<file path="config.mk">
export PLATFORM = ihp-sg13g2
export DESIGN_NAME = cla_serial_add_ctrl
export DESIGN_NICKNAME = d
export VERILOG_FILES = /design/src/rtl/cla_pkg.sv /design/src/rtl/cla6_slice.sv /design/src/rtl/cla_serial_add_ctrl.sv
export SDC_FILE = /design/constraint.sdc
export NUM_CORES = 1
export LEC_CHECK = 0
export ABC_AREA = 1
export BUFFER_PORTS_ARGS = -buffer_cell sg13g2_buf_2
export CAP_MARGIN = 20
export CORE_MARGIN = 25
export CORE_UTILIZATION = 57
export DETAILED_ROUTE_END_ITERATION = 16
export PLACE_DENSITY = 0.9
export SYNTH_ARGS = -nofsm -noshare
export SYNTH_HDL_FRONTEND = slang
export SYNTH_SLANG_ARGS = --single-unit
</file>
<file path="constraint.sdc">
create_clock -name clk -period 1.9 [get_ports clk]
set_input_delay 0.475 -clock clk [delete_from_list [all_inputs] [get_ports clk]]
set_output_delay 0.475 -clock clk [all_outputs]
set_load 0.03 [all_outputs]
</file>
<file path="src/rtl/cla_pkg.sv">
// Shared definitions for the chunked carry-lookahead adders.
// Contents: chunk width, controller FSM state type, and helpers that derive the
// chunk count and the chunk-index counter width from an operand width.
package cla_pkg;

    localparam int unsigned CHUNK_W = 6;

    typedef enum logic [1:0] {
        ST_IDLE = 2'd0,
        ST_RUN  = 2'd1,
        ST_DONE = 2'd2
    } state_t;

    // Number of CHUNK_W-bit chunks in a WIDTH-bit operand
    function automatic int unsigned calc_nchunk(input int unsigned width);
        return width / CHUNK_W;
    endfunction

    // Chunk-index counter width, never narrower than one bit
    function automatic int unsigned calc_cw(input int unsigned width);
        int unsigned n;
        n = width / CHUNK_W;
        return (n <= 1) ? 1 : $clog2(n);
    endfunction

endpackage

</file>
<file path="src/rtl/cla6_slice.sv">
// Combinational 6-bit generate/propagate carry-lookahead adder slice.
// Ports:
//   a6, b6 : 6-bit addends
//   cin    : carry into bit 0
//   s6     : 6-bit sum
//   c5     : carry into bit 5 (used for signed-overflow detection)
//   cout   : carry out of bit 5
module cla6_slice (
    input  logic [5:0] a6,
    input  logic [5:0] b6,
    input  logic       cin,
    output logic [5:0] s6,
    output logic       c5,
    output logic       cout
);

    logic [5:0] w_g;
    logic [5:0] w_p;
    logic [6:1] w_c;

    assign w_g = a6 & b6;
    assign w_p = a6 ^ b6;

    // Flattened lookahead equations: every carry depends only on g, p and cin
    assign w_c[1] = w_g[0] | (w_p[0] & cin);
    assign w_c[2] = w_g[1] | (w_p[1] & w_g[0]) | (&w_p[1:0] & cin);
    assign w_c[3] = w_g[2] | (w_p[2] & w_g[1]) | (&w_p[2:1] & w_g[0])
                  | (&w_p[2:0] & cin);
    assign w_c[4] = w_g[3] | (w_p[3] & w_g[2]) | (&w_p[3:2] & w_g[1])
                  | (&w_p[3:1] & w_g[0]) | (&w_p[3:0] & cin);
    assign w_c[5] = w_g[4] | (w_p[4] & w_g[3]) | (&w_p[4:3] & w_g[2])
                  | (&w_p[4:2] & w_g[1]) | (&w_p[4:1] & w_g[0])
                  | (&w_p[4:0] & cin);
    assign w_c[6] = w_g[5] | (w_p[5] & w_g[4]) | (&w_p[5:4] & w_g[3])
                  | (&w_p[5:3] & w_g[2]) | (&w_p[5:2] & w_g[1])
                  | (&w_p[5:1] & w_g[0]) | (&w_p[5:0] & cin);

    assign s6   = w_p ^ {w_c[5:1], cin};
    assign c5   = w_c[5];
    assign cout = w_c[6];

endmodule

</file>
<file path="src/rtl/cla_serial_add_ctrl.sv">
// Serial add/subtract sequencer: one shared 6-bit CLA slice processes a
// WIDTH-bit operation one chunk per cycle, LSB chunk first, with the chunk
// carry registered between cycles. One operation in flight at a time.
// Ports:
//   clk, rst            : clock, synchronous active-high reset
//   in_valid/in_ready   : operand handshake (in_ready high only in IDLE)
//   op                  : 0 = a+b, 1 = a-b
//   a, b                : WIDTH-bit operands
//   out_valid/out_ready : result handshake (out_valid high only in DONE)
//   sum, cout, ovf      : result, carry out of MSB, signed overflow
module cla_serial_add_ctrl
    import cla_pkg::*;
#(
    parameter int unsigned WIDTH = 24
) (
    input  logic             clk,
    input  logic             rst,
    input  logic             in_valid,
    output logic             in_ready,
    input  logic             op,
    input  logic [WIDTH-1:0] a,
    input  logic [WIDTH-1:0] b,
    output logic             out_valid,
    input  logic             out_ready,
    output logic [WIDTH-1:0] sum,
    output logic             cout,
    output logic             ovf
);

    localparam int unsigned NCHUNK = calc_nchunk(WIDTH);
    localparam int unsigned CW     = calc_cw(WIDTH);

    if (((WIDTH % CHUNK_W) != 0) || (WIDTH < CHUNK_W)) begin : g_bad_width
        $error("cla_serial_add_ctrl: WIDTH must be a non-zero multiple of 6");
    end

    state_t           r_state;
    state_t           w_state_nxt;
    logic [WIDTH-1:0] r_a;
    logic [WIDTH-1:0] r_b;
    logic [CW-1:0]    r_idx;
    logic             r_carry;

    logic [31:0]      w_base;
    logic [WIDTH-1:0] w_a_sh;
    logic [WIDTH-1:0] w_b_sh;
    logic [WIDTH-1:0] w_mask;
    logic [5:0]       w_s6;
    logic             w_c5;
    logic             w_cout;
    logic             w_last;

    assign in_ready  = (r_state == ST_IDLE);
    assign out_valid = (r_state == ST_DONE);
    assign w_last    = (r_idx == CW'(NCHUNK - 1));

    // Steer the current chunk onto the shared slice via shifts
    assign w_base = CHUNK_W * 32'(r_idx);
    assign w_a_sh = r_a >> w_base;
    assign w_b_sh = r_b >> w_base;
    assign w_mask = WIDTH'(6'h3f) << w_base;

    cla6_slice u_slice (
        .a6   (w_a_sh[5:0]),
        .b6   (w_b_sh[5:0]),
        .cin  (r_carry),
        .s6   (w_s6),
        .c5   (w_c5),
        .cout (w_cout)
    );

    // FSM state register
    always_ff @(posedge clk) begin
        if (rst) begin
            r_state <= ST_IDLE;
        end else begin
            r_state <= w_state_nxt;
        end
    end

    // FSM next-state logic
    always_comb begin
        w_state_nxt = r_state;
        case (r_state)
            ST_IDLE: if (in_valid) w_state_nxt = ST_RUN;
            ST_RUN:  if (w_last)   w_state_nxt = ST_DONE;
            ST_DONE: if (out_ready) w_state_nxt = ST_IDLE;
            default: w_state_nxt = ST_IDLE;
        endcase
    end

    // Operand capture, per-chunk datapath and result registers
    always_ff @(posedge clk) begin
        if (rst) begin
            r_a     <= '0;
            r_b     <= '0;
            r_idx   <= '0;
            r_carry <= 1'b0;
            sum     <= '0;
            cout    <= 1'b0;
            ovf     <= 1'b0;
        end else begin
            case (r_state)
                ST_IDLE: begin
                    if (in_valid) begin
                        // Subtract is a + ~b + 1: invert b, seed carry with op
                        r_a     <= a;
                        r_b     <= op ? ~b : b;
                        r_carry <= op;
                        r_idx   <= '0;
                        sum     <= '0;
                    end
                end
                ST_RUN: begin
                    sum     <= (sum & ~w_mask) | (WIDTH'(w_s6) << w_base);
                    r_carry <= w_cout;
                    r_idx   <= r_idx + CW'(1);
                    if (w_last) begin
                        cout <= w_cout;
                        ovf  <= w_c5 ^ w_cout;
                    end
                end
                default: begin
                end
            endcase
        end
    end

endmodule

</file>
# Yosys cells after proc, flatten, opt, wreduce, memory -nomap -nowiden
# Index checks and enable logic that the tools add are counted.
# Widths: inputs -> output; s select.
[totals] ff_bits=79 output_inout_bits=28 elab_cells=102
[classes] n_addsub=1 mul=1 n_eq_ne=6 n_shift=4 n_mux=11 bitwise_logic=50 reduce_logical=21
[op_table] cell="$mux 24" n=2
[op_table] cell="$not 24->24" n=2
[op_table] cell="$pmux 24 s2" n=1
[op_table] cell="$shr 24x5->6" n=2
[op_table] cell="$and 24x24->24" n=1
[op_table] cell="$or 24x24->24" n=1
[op_table] cell="$shl 6x5->24" n=1
[op_table] cell="$shl 6x5->24 const A" n=1
[op_table] cell="$and 1x1->1" n=21
[op_table] cell="$or 1x1->1" n=21
[op_table] cell="$reduce_and 2->1" n=8
[op_table] cell="$reduce_and 3->1" n=5
[op_table] cell="$reduce_and 4->1" n=3
[op_table] cell="$xor 6x6->6" n=2
[op_table] cell="$reduce_and 5->1" n=2
[op_table] cell="$mux 2" n=4
[op_table] cell="$and 6x6->6" n=1
[op_table] cell="$pmux 2 s3" n=1
[op_table] cell="$reduce_and 6->1" n=1
[op_table] cell="$eq 2x2->1 const B" n=2
[op_table] cell="$mul 2x2->4 const A" n=1
[op_table] cell="$ne 2x2->1 const B" n=2
[op_table] cell="$pmux 2 s2" n=1
[op_table] cell="$add 2x1->2 const B" n=1
[op_table] cell="other kinds (7)" n=7

# Depth between registers and ports, before layout
# Gate-level depths: netlist (run 1).
[depth] word_depth=13 depth_mapped=20

# Cells and area by module
# A second synthesis (run 1) with hierarchy kept.
[unflattened] cells_unflattened=540 area_unflattened_um2=7944.4
[modules_own_cells] module="cla_serial_add_ctrl" instances=1 cells_per_inst=476 area_per_inst_um2=7360.1
[modules_own_cells] module="cla6_slice" instances=1 cells_per_inst=64 area_per_inst_um2=584.2

# Worst setup path after synthesis (run 1)
# Ideal clock, no wire load.
[synth_timing] path_kind="register to register" from="register r_idx[1]" to="register sum[10]" t_arrival_ns=1.279 required_time_ns=1.772 setup_slack_ns=0.493 stages_incl_launch_ff=18 path_buffers=3 synth_period_minus_slack_ns=1.407 cell_sequence="dfrbpq_1 buf_16 nor2_2 buf_8 buf_16 nand2_2 nand2_2 nor2_2 nand2_2 nand3_1 nor2_2 nand2_2 nand2_2 nand2b_1 xnor2_1 nand2_1 nand2b_2 a21oi_2"
[synth_via] elab_chain_len=12 elab_cells_between_ends=28 classes_between="mul (1); shift (4); mux (1); bitwise (18); reduce/logical (4)"
[synth_lines] item="start: declaration" line="cla_serial_add_ctrl.sv:41" text="logic [CW-1:0] r_idx;"
[synth_lines] item="start signal: assignment" line="cla_serial_add_ctrl.sv:117" text="r_idx <= r_idx + CW'(1);"
[synth_lines] item="$mul 2x2->4 (*)" line="cla_serial_add_ctrl.sv:58" text="assign w_base = CHUNK_W * 32'(r_idx);"
[synth_lines] item="$shr 24x5->6, on equally long branches" line="cla_serial_add_ctrl.sv:59, cla_serial_add_ctrl.sv:60"
[synth_lines] item="$xor 6x6->6 / $and 6x6->6 (equally long branches)" line="cla6_slice.sv:22, cla6_slice.sv:21"
[synth_lines] item="$and 1x1->1 / $reduce_and 2->1 (equally long branches)" line="cla6_slice.sv:29" text="assign w_c[4] = w_g[3] | (w_p[3] & w_g[2]) | (&w_p[3:2] & w_g[1])"
[synth_lines] item="$or 1x1->1 / $and 1x1->1 (equally long branches)" line="cla6_slice.sv:29"
[synth_lines] item="$or 1x1->1" line="cla6_slice.sv:29"
[synth_lines] item="$or 1x1->1 (2 in series)" line="cla6_slice.sv:30" text="| (&w_p[3:1] & w_g[0]) | (&w_p[3:0] & cin);"
[synth_lines] item="$xor 6x6->6" line="cla6_slice.sv:38" text="assign s6 = w_p ^ {w_c[5:1], cin};"
[synth_lines] item="$shl 6x5->24" line="cla_serial_add_ctrl.sv:115" text="sum <= (sum & ~w_mask) | (WIDTH'(w_s6) << w_base);"
[synth_lines] item="$or 24x24->24 (*)" line="cla_serial_add_ctrl.sv:115"
[synth_lines] item="$pmux 24 s2 (*)" line="cla_serial_add_ctrl.sv:103" text="case (r_state)"
[synth_lines] item="end signal: assignment" line="cla_serial_add_ctrl.sv:115"
[synth_lines] item="end: declaration" line="cla_serial_add_ctrl.sv:25" text="output logic [WIDTH-1:0] sum,"
# Every way passes the cells marked *; elsewhere a longest branch is shown, timed or not.
# A chain may end at the register's enable or synchronous reset.

# Worst setup path after layout (run 1)
[layout_timing] from="register r_idx[1]" to="register sum[17]"
[layout_via] elab_chain_len=13 elab_cells_between_ends=36 classes_between="mul (1); shift (4); mux (1); bitwise (24); reduce/logical (6)"
[layout_lines] item="$mul 2x2->4 (*)" line="cla_serial_add_ctrl.sv:58"
[layout_lines] item="$shr 24x5->6, on equally long branches" line="cla_serial_add_ctrl.sv:59, cla_serial_add_ctrl.sv:60"
[layout_lines] item="$xor 6x6->6 / $and 6x6->6 (equally long branches)" line="cla6_slice.sv:22, cla6_slice.sv:21"
[layout_lines] item="$and 1x1->1 / $reduce_and 2->1 (equally long branches)" line="cla6_slice.sv:31" text="assign w_c[5] = w_g[4] | (w_p[4] & w_g[3]) | (&w_p[4:3] & w_g[2])"
[layout_lines] item="$or 1x1->1 / $and 1x1->1 (equally long branches)" line="cla6_slice.sv:31"
[layout_lines] item="$or 1x1->1" line="cla6_slice.sv:31"
[layout_lines] item="$or 1x1->1 (2 in series)" line="cla6_slice.sv:32" text="| (&w_p[4:2] & w_g[1]) | (&w_p[4:1] & w_g[0])"
[layout_lines] item="$or 1x1->1" line="cla6_slice.sv:33" text="| (&w_p[4:0] & cin);"
[layout_lines] item="$xor 6x6->6" line="cla6_slice.sv:38"
[layout_lines] item="$shl 6x5->24" line="cla_serial_add_ctrl.sv:115"
[layout_lines] item="$or 24x24->24 (*)" line="cla_serial_add_ctrl.sv:115"
[layout_lines] item="$pmux 24 s2 (*)" line="cla_serial_add_ctrl.sv:103"
# Marks and branches as above.

==> results of run 1 <==
-- synth_stat cells, types with 3 or more instances --
library cell,n
a21oi_1,82
a21oi_2,7
a22oi_1,5
buf_1,20
buf_16,3
buf_8,9
dfrbpq_1,79
dlygate4sd2_1,4
inv_1,90
nand2_1,79
nand2_2,40
nand2b_1,5
nand2b_2,4
nand3_1,24
nor2_1,48
nor2_2,12
nor2b_1,3
o21ai_1,73
xor2_1,26
-- kinds of logic after synthesis --
family,after synthesis
simple gates,219
compound gates,169
buf+inv,131
flops,79
xor+xnor,27
other cells,1
-- how the worst min path moves through the flow --
stage	startpoint	slack (ns)	to	depth (start not counted)
finish	r_a[1]	0.30	r_a[1]	2
global route	rst	0.30	sum[13]	2
CTS	sum[23]	0.30	sum[23]	2
detailed placement	sum[23]	0.29	sum[23]	2
global placement	r_b[23]	0.28	r_b[23]	2
floorplan	r_a[12]	0.27	r_a[12]	2
-- repair_timing --
item	4_1_cts	5_1_grt
endpoints found under the setup margin	0	9
setup buffers	0	3
resized for setup	0	2
-- layout make-up --
type,instances,area (um^2)
tie,79,573
fill,740,4550
timing repair buffer,134,1170
sequential,79,3870
clock buffer,17,392
clock inverter,1,5.44
inverter,94,557
multi-input combinational,415,3860
-- registers in the layout (all words and copies together), names as in the netlist --
name     count
cout         1
sum         24
r_b         24
r_a         24
r_state      2
r_idx        2
ovf          1
r_carry      1
-- placed cells by master, fill, tap and decap left out, drive strengths merged --
| cell | n |
|---|---|
| tiehi | 79 |
| nand2 | 119 |
| nor2b | 3 |
| nand2b | 9 |
| nor2 | 60 |
| nor3 | 3 |
| a22oi | 5 |
| dfrbpq | 79 |
| a21o | 2 |
| inv | 95 |
| o21ai | 73 |
| a21oi | 89 |
| xor2 | 26 |
| buf | 151 |
| and2 | 1 |
| nand3 | 24 |
| xnor2 | 1 |
-- routing by layer --
layer / share of wire (%) / vias to the layer above / track usage [%]
Metal2: 54 / 2007 / 21.5
Metal5: 0.12 / - / 0
Metal4: 5.2 / 2 / 0.334
Metal3: 41 / 169 / 12.1
Metal1: - / 2347 / -
-- worst max-delay path, delay by kind of cell (launching register included) --
kind | cells | cell delay (ns)
AO/OA/AOI/OAI | 1 | 0.07
flip-flops | 1 | 0.23
AND/OR/NAND/NOR | 13 | 0.99
buffers and inverters | 3 | 0.29
-- report_power, final --
part | internal, mW | switching [mW] | total (mW)
Combinational | 0.191 | 0.362 | 0.553
Sequential | 2.38 | 0.0492 | 2.43
Clock | 0.636 | 0.424 | 1.06
Total | 3.21 | 0.834 | 4.04
-- per-stage QoR --
stage | setup WS, ns | area, um^2 | util [%] | std cells
floorplan | 0.493 | 9420 | - | 704
global placement | 0.250 | 9990 | 66.7 | 798
detailed placement | 0.138 | 9990 | 66.7 | 798
CTS | 0.112 | 10400 | 69.3 | 816
global route | 0.0550 | 10400 | 69.6 | 819
finish | 0.198 | 10400 | 69.6 | 819
==> results.cfg, run 1 <==
[sta]
fin_crit_ns = 1.70
skew_ns = 0.00429
finalSetupViolations = 0
worst_pin_slew_ns = 0.281
drv_fanout = 1
relSlewSlack_pct = 88.8
holdWs_ns = 0.298
finalSetupTns_ns = 0
rsz0062_at_grt = no
fin_crit_sh_pct = 89.6
hold_viol = 0
max_freq_mhz = 588
slew_violations = 0

[power_and_ir_drop]
p_leak_nw = 342
p_per_area_nw_per_um2 = 387
total_power_mw = 4.04
peakVddDrop_uv = 8430

[critical_path]
startpoint = r_idx[1]
reg2reg_to = sum[17]
cp.arrival_ns = 1.91
cpPeakStageDelay_ns = 0.23
reg2reg_slack_ns = 0.20
slowest_stage = dfrbpq_2
path_cells = buf_8 > inv_16 > nand2_2 > buf_1 > nor2_1 > nor2_1 > nand2_1 > nand2_2 > nand2_2 > nor2_1 > nor2b_1 > nor3_2 > nand3_1 > nand2_2 > nand2_2 > nand2_2 > a21oi_2
cp_max_fo = 7
cp.required_ns = 2.11
endpoint_kind = flop
cp_common_cell = nand2_2
reg2reg_from = r_idx[1]
r2r_cells = 17
cp-start-kind = flop
worstSetupPathType = reg -> reg
endpoint = sum[17]

[run]
maxCapViolCount = 0

[logic_synthesis]
ys.flop_type = dfrbpq_1
synth_xor_area_share_pct = 4.43
yosys.area_share.simple_pct = 21.2
ys_seq_area_share_pct = 43.7
yosys_warnings = 1
synth_comb_area_leader = simple AND/OR/NAND/NOR gates
synth_top_cell_by_area = dfrbpq_1
synth-compound-area-share_pct = 17.9
ys_seq_elements = 79
synth_area_um2 = 8850
syn_inst = 626
synth.avg_cell_area_um2 = 14.1
synth_top_cells_by_area = dfrbpq_1 (44%), a21oi_1 (8.4%), o21ai_1 (7.5%), nand2_1 (6.5%), inv_1 (5.5%)
synth_top_cell_area_share_pct = 43.7
synth_cell_types = 29
synth.mux.area_fraction_pct = 0

[drt]
vias = 4525
dr_wl_metal4_um = 967
first_pass_iters = 5
first_iter_violations = 267
routed_wl_um = 18500
drc = 0
via_per_inst = 5.53
metal2_length_um = 9970
wl_per_cell_um = 22.6
wl_metal3_um = 7540
ant_nets = 0

[clocking]
path_clk_slew_ns = 0.03
clock_sinks = 79
cts_tree = done
clk_latency_ns = 0.33
h-tree-depth = 4
cts_hold_buf = 0
clk_path_buf_depth = 2
cts_root_buffer = buf_4
numCtsBuffers = 17

[layout]
nNetsFinal = 873
n_antenna_cell = 0
drive_above_1_share_pct = 21.0
syn_to_final_growth_pct = 17.8

[outcome]
status = complete, but fails checks
violations = max-fanout violations

[floorplan]
die_y_um = 175
rows = 32
core-area_um2 = 15000
io_pins = 81
tap_cells = 0
dieArea_um2 = 30500
die_width_um = 175
start_util_pct = 59.1

[grt]
grt_start_max_net_pins = 17
grt.overflow.total = 0
grt_usage_pct = 8.19
antenna_found_initial = 0
grt_first_pass_wirelength_um = 28900
grt_pass1_vias = 4495

[placed_design]
dp_hpwl_um = 15200
port_buffers = 80
gp_congestion = 0.518

[min_path]
hold_class = reg -> reg
No activity file was read; power rests on OpenSTA's default activity.
==> inputs of run 2 (changes only) <==
- MAX_ROUTING_LAYER: default -> Metal4
==> run 2 against run 1 <==
The run still ends with max-fanout violations unresolved. Count of clock-buffer cells in the layout did not move. Power barely moved. Fmax grew 0.82%. Final area unchanged. Largest cell class unchanged.
==> results.cfg, run 2 (synthesis gave the netlist of run 1 again) <==
[drt]
first_pass_iters = 4
via_per_inst = 5.49
wl_metal3_um = 7510
vias = 4500
wl_per_cell_um = 22.5
drc = 0
routed_wl_um = 18500
metal2_length_um = 9900
ant_nets = 0
first_iter_violations = 242
dr_wl_metal4_um = 1060

[critical_path]
slowest_stage = dfrbpq_2
cp_top_family = simple AND/OR/NAND/NOR gates
reg2reg_slack_ns = 0.21
cp_max_fo = 7
cp-start-kind = flop
cp.required_ns = 2.11
cp.arrival_ns = 1.90
worstSetupPathType = reg -> reg
endpoint_kind = flop
path_cells = buf_8 > inv_16 > nand2_2 > buf_1 > nor2_1 > nor2_1 > nand2b_2 > nand2_2 > nand2_2 > nand3_1 > nor2b_1 > nor3_2 > nand2_2 > nand2_2 > nand2_2 > nand2_2 > nand2_2 > a21oi_2
cp_common_cell = nand2_2
cpPeakStageDelay_ns = 0.23
crit_buf_inv = 3

[floorplan]
tap_cells = 0
rows = 32
core-area_um2 = 15000
start_util_pct = 59.1
die_width_um = 175
dieArea_um2 = 30500
die_y_um = 175
io_pins = 81

[layout]
fillerInstances = 740
nNetsFinal = 873
syn_to_final_growth_pct = 17.8
n_antenna_cell = 0
layout_common_cells = inv_1 (91), a21oi_1 (82), buf_2 (82)
reg_top3 = r_a x24, r_b x24, sum x24
mostFrequentLayoutCell = inv_1
drive_above_1_share_pct = 21.0

[sta]
setup_ws_ns = 0.212
fin_crit_ns = 1.69
relSlewSlack_pct = 89.2
drv_fanout = 1
slew_violations = 0
max_freq_mhz = 593
skew_ns = 0.00712
finalSetupTns_ns = 0
worst_pin_slew_ns = 0.272
rsz0062_at_grt = no
hold_viol = 0
finalSetupViolations = 0
fin_crit_sh_pct = 88.8

[placed_design]
dp_hpwl_um = 15200
pre_cts_slack_ns = 0.138
port_buffers = 80
gp_congestion = 0.645

[grt]
antenna_found_initial = 0
grt_first_pass_wirelength_um = 29000
grt.overflow.total = 0
grt_start_max_net_pins = 17
grt_pass1_vias = 4513
grt_usage_pct = 11.4

[power_and_ir_drop]
p_leak_nw = 342
p_per_area_nw_per_um2 = 387
peakVddDrop_uv = 8380

[clocking]
cts_hold_buf = 0
h-tree-depth = 4
numCtsBuffers = 17
clk_path_buf_depth = 2
cts_tree = done
cts_root_buffer = buf_4
clock_sinks = 79
path_clk_slew_ns = 0.03
clk_latency_ns = 0.34

[outcome]
violations = max-fanout violations
status = complete, but fails checks

[min_path]
hold_class = reg -> reg

[run]
maxCapViolCount = 0
run 2: power by group:
part / total (mW) / switching [mW] / internal (mW)
Combinational: 0.552 / 0.361 / 0.191
Sequential: 2.43 / 0.0493 / 2.38
Clock: 1.06 / 0.422 / 0.636
Total: 4.04 / 0.832 / 3.21
run 2: tightest hold or removal path, stage by stage (launching register included):
cell and delay (ns):
dfrbpq_1 0.18, inv_1 0.04, a21oi_1 0.05
run 2: repair_timing:
| action | in CTS | in global routing |
|---|---|---|
| setup buffers | 0 | 3 |
| endpoints found under the hold margin | 0 | 0 |
| gates resized for setup | 0 | 2 |
| endpoints found under the setup margin | 0 | 9 |
run 2: per-layer routing:
| metal | share of wire (%) | global-route usage [%] | vias to the layer above |
|---|---|---|---|
| Metal3 | 41 | 12.0 | 179 |
| Metal5 | 0 | - | - |
| Metal1 | - | - | 2349 |
| Metal4 | 5.7 | 0.334 | 0 |
| Metal2 | 54 | 21.6 | 1972 |
run 2: per-stage QoR:
step | total power [mW] | hold slack, ns | instance area [um^2] | util, % | cells
after global placement | 2.96 | 0.280 | 9990 | 66.7 | 798
final | 4.04 | 0.296 | 10400 | 69.6 | 819
after detailed placement | 2.99 | 0.287 | 9990 | 66.7 | 798
after floorplan | 2.85 | 0.266 | 9420 | - | 704
after CTS | 4.04 | 0.298 | 10400 | 69.3 | 816
after global routing | 4.19 | 0.304 | 10400 | 69.6 | 819
run 2: path summary, 6_finish.rpt:
kind                                 to  depth (start not counted)  startpoint
worst max register to register  sum[17]                         18    r_idx[1]
worst min register to register  r_a[16]                          2     r_a[16]
worst max-delay path            sum[17]                         18    r_idx[1]
worst min-delay path            r_a[16]                          2     r_a[16]
run 2: cell type report:
type	count	area (um^2)	area share, %
sequential	79	3870	37.1
clock buffer	17	392	3.76
multi-input combinational	415	3860	37.0
tie	79	573	5.50
inverter	94	557	5.34
clock inverter	1	5.44	0.0522
timing repair buffer	134	1170	11.2
==> inputs of run 3 (changes only) <==
- MAX_ROUTING_LAYER: Metal4 -> default
- PLACE_DENSITY: 0.9 -> 0.81
==> run 3 against run 2 <==
The flow still finishes with violations (max-fanout violations). Clock power barely moved. Sequential power about the same. Combinational power is 1% higher. Hold slack got worse by 0.0036 ns. Final area fell by 0.30%. First-iteration DRC count up 5.0%. Fmax shrank 2.0%. Register-to-register slack worse by 0.03 ns. Wire length decreased by 4.6%.
==> results.cfg, run 3 (synthesis gave the netlist of run 1 again) <==
[critical_path]
path_cells = buf_1 > nor2_2 > nand2_1 > nand2_1 > nor2_1 > nand2_1 > nand2_2 > nor2_1 > nor2b_1 > nor3_2 > nand2_2 > nand2_2 > nand2_2 > nand2_2 > nand2_2 > a21oi_2
slowest_stage = dfrbpq_2
cp_top_family = simple AND/OR/NAND/NOR gates
cpPeakStageDelay_ns = 0.27
cp.arrival_ns = 1.93
reg2reg_slack_ns = 0.18
cp.required_ns = 2.11
cp_max_fo = 7
cp_common_cell = nand2_2
crit_buf_inv = 1
cp-start-kind = flop
r2r_cells = 16
endpoint_kind = flop
worstSetupPathType = reg -> reg
reg2reg_from = r_idx[1]
reg2reg_to = sum[17]

[drt]
drc = 0
wl_per_cell_um = 21.5
routed_wl_um = 17600
ant_nets = 0
first_pass_iters = 4
first_iter_violations = 254
vias = 4392
via_per_inst = 5.37

[floorplan]
tap_cells = 0
io_pins = 81
die_width_um = 175
start_util_pct = 59.1
rows = 32
dieArea_um2 = 30500
core-area_um2 = 15000
die_y_um = 175

[power_and_ir_drop]
switching_share_pct = 20.4
peakVddDrop_uv = 20100
p_per_area_nw_per_um2 = 388
p_sw_uw = 823
comb_power_share_pct = 13.8
p_int_mw = 3.21
clkPwrFrac_pct = 26.1
p_leak_nw = 344
total_power_mw = 4.03
seqPwrFrac_pct = 60.1

[placed_design]
placed_cell_area_um2 = 9980
gp_congestion = 0.525
dp_hpwl_um = 14400
port_buffers = 80

[layout]
syn_to_final_growth_pct = 17.5
fillerInstances = 717
drive_above_1_share_pct = 21.3
reg_top3 = r_a x24, r_b x24, sum x24
n_antenna_cell = 0
nNetsFinal = 872
mostFrequentLayoutCell = inv_1
seq_area_um2 = 3870
multi_input_area_um2 = 3860
layout_common_cells = inv_1 (91), buf_2 (85), a21oi_1 (82)
final_area_um2 = 10400

[sta]
finalSetupViolations = 0
drv_fanout = 1
fin_crit_ns = 1.72
skew_ns = 0.00882
worst_pin_slew_ns = 0.371
slew_violations = 0
finalSetupTns_ns = 0
hold_viol = 0
relSlewSlack_pct = 85.2
fin_crit_sh_pct = 90.6
max_freq_mhz = 581
rsz0062_at_grt = no
holdWs_ns = 0.293

[min_path]
hold_depth = 2
holdPathEnd = r_b[1]
hp-start = r_b[1]
hold_class = reg -> reg

[grt]
grt_first_pass_wirelength_um = 28200
grt_usage_pct = 8.00
grt_start_max_net_pins = 17
grt.overflow.total = 0
grt_pass1_vias = 4441
antenna_found_initial = 0

[clocking]
numCtsBuffers = 17
clk_latency_ns = 0.34
cts_hold_buf = 0
cts_tree = done
path_clk_slew_ns = 0.03
h-tree-depth = 4
cts_root_buffer = buf_4
clock_sinks = 79
clk_path_buf_depth = 2

[outcome]
status = complete, but fails checks
violations = max-fanout violations

[run]
maxCapViolCount = 0
[run 3: worst reg2reg max path, stage by stage, from the launching register on]
cell,delay [ns]
dfrbpq_2,0.27
buf_1,0.19
nor2_2,0.13
nand2_1,0.05
nand2_1,0.05
nor2_1,0.07
nand2_1,0.11
nand2_2,0.08
nor2_1,0.05
nor2b_1,0.08
nor3_2,0.11
nand2_2,0.08
nand2_2,0.04
nand2_2,0.11
nand2_2,0.05
nand2_2,0.05
a21oi_2,0.06
[run 3: per-stage QoR]
| step | worst slack (ns) | util, % | instances |
|---|---|---|---|
| finish | 0.179 | 69.4 | 818 |
| global route | 0.00438 | 69.4 | 818 |
| CTS | 0.0488 | 69.3 | 816 |
| detailed placement | 0.0643 | 66.6 | 798 |
| global placement | 0.125 | 66.6 | 798 |
| floorplan | 0.493 | - | 704 |
[run 3: area by class of cell]
type | instances | area share (%)
Tie cell | 79 | 5.51
Clock buffer | 17 | 3.77
Clock inverter | 1 | 0.0523
Multi-Input combinational cell | 415 | 37.1
Timing Repair Buffer | 133 | 11.0
Sequential cell | 79 | 37.2
Inverter | 94 | 5.36
[run 3: worst max path at each step]
stage,slack (ns),endpoint,from,depth (start not counted)
after detailed placement,0.06,sum[17],r_idx[1],16
after floorplan,0.49,sum[10],r_idx[1],17
final,0.18,sum[17],r_idx[1],16
after global placement,0.12,sum[17],r_idx[1],16
after CTS,0.05,sum[17],r_idx[1],16
after global routing,0.004,sum[3],r_idx[1],13
[run 3: repair_timing]
action	in CTS	in global routing
endpoints found under the hold margin	0	0
setup buffers	0	2
gates resized for setup	0	2
setup endpoints to repair	0	24
[run 3: layer usage]
metal,GRT usage (%),up-vias,wire length (um),part of all wire (%)
Metal5,0,-,0,0
Metal3,12.7,119,7820,44
Metal2,20.1,1923,9250,53
Metal4,0.0436,0,541,3.1
Metal1,-,2350,-,-
[run 3: power by group through the flow]
stage | clock (mW) | sequential, mW | combinational, mW
6_report | 1.05 | 2.42 | 0.558
2_1_floorplan | 0 | 2.44 | 0.407
3_3_place_gp | 0 | 2.44 | 0.531
3_5_place_dp | 0 | 2.44 | 0.546
5_1_grt | 1.14 | 2.43 | 0.626
4_1_cts | 1.08 | 2.42 | 0.549
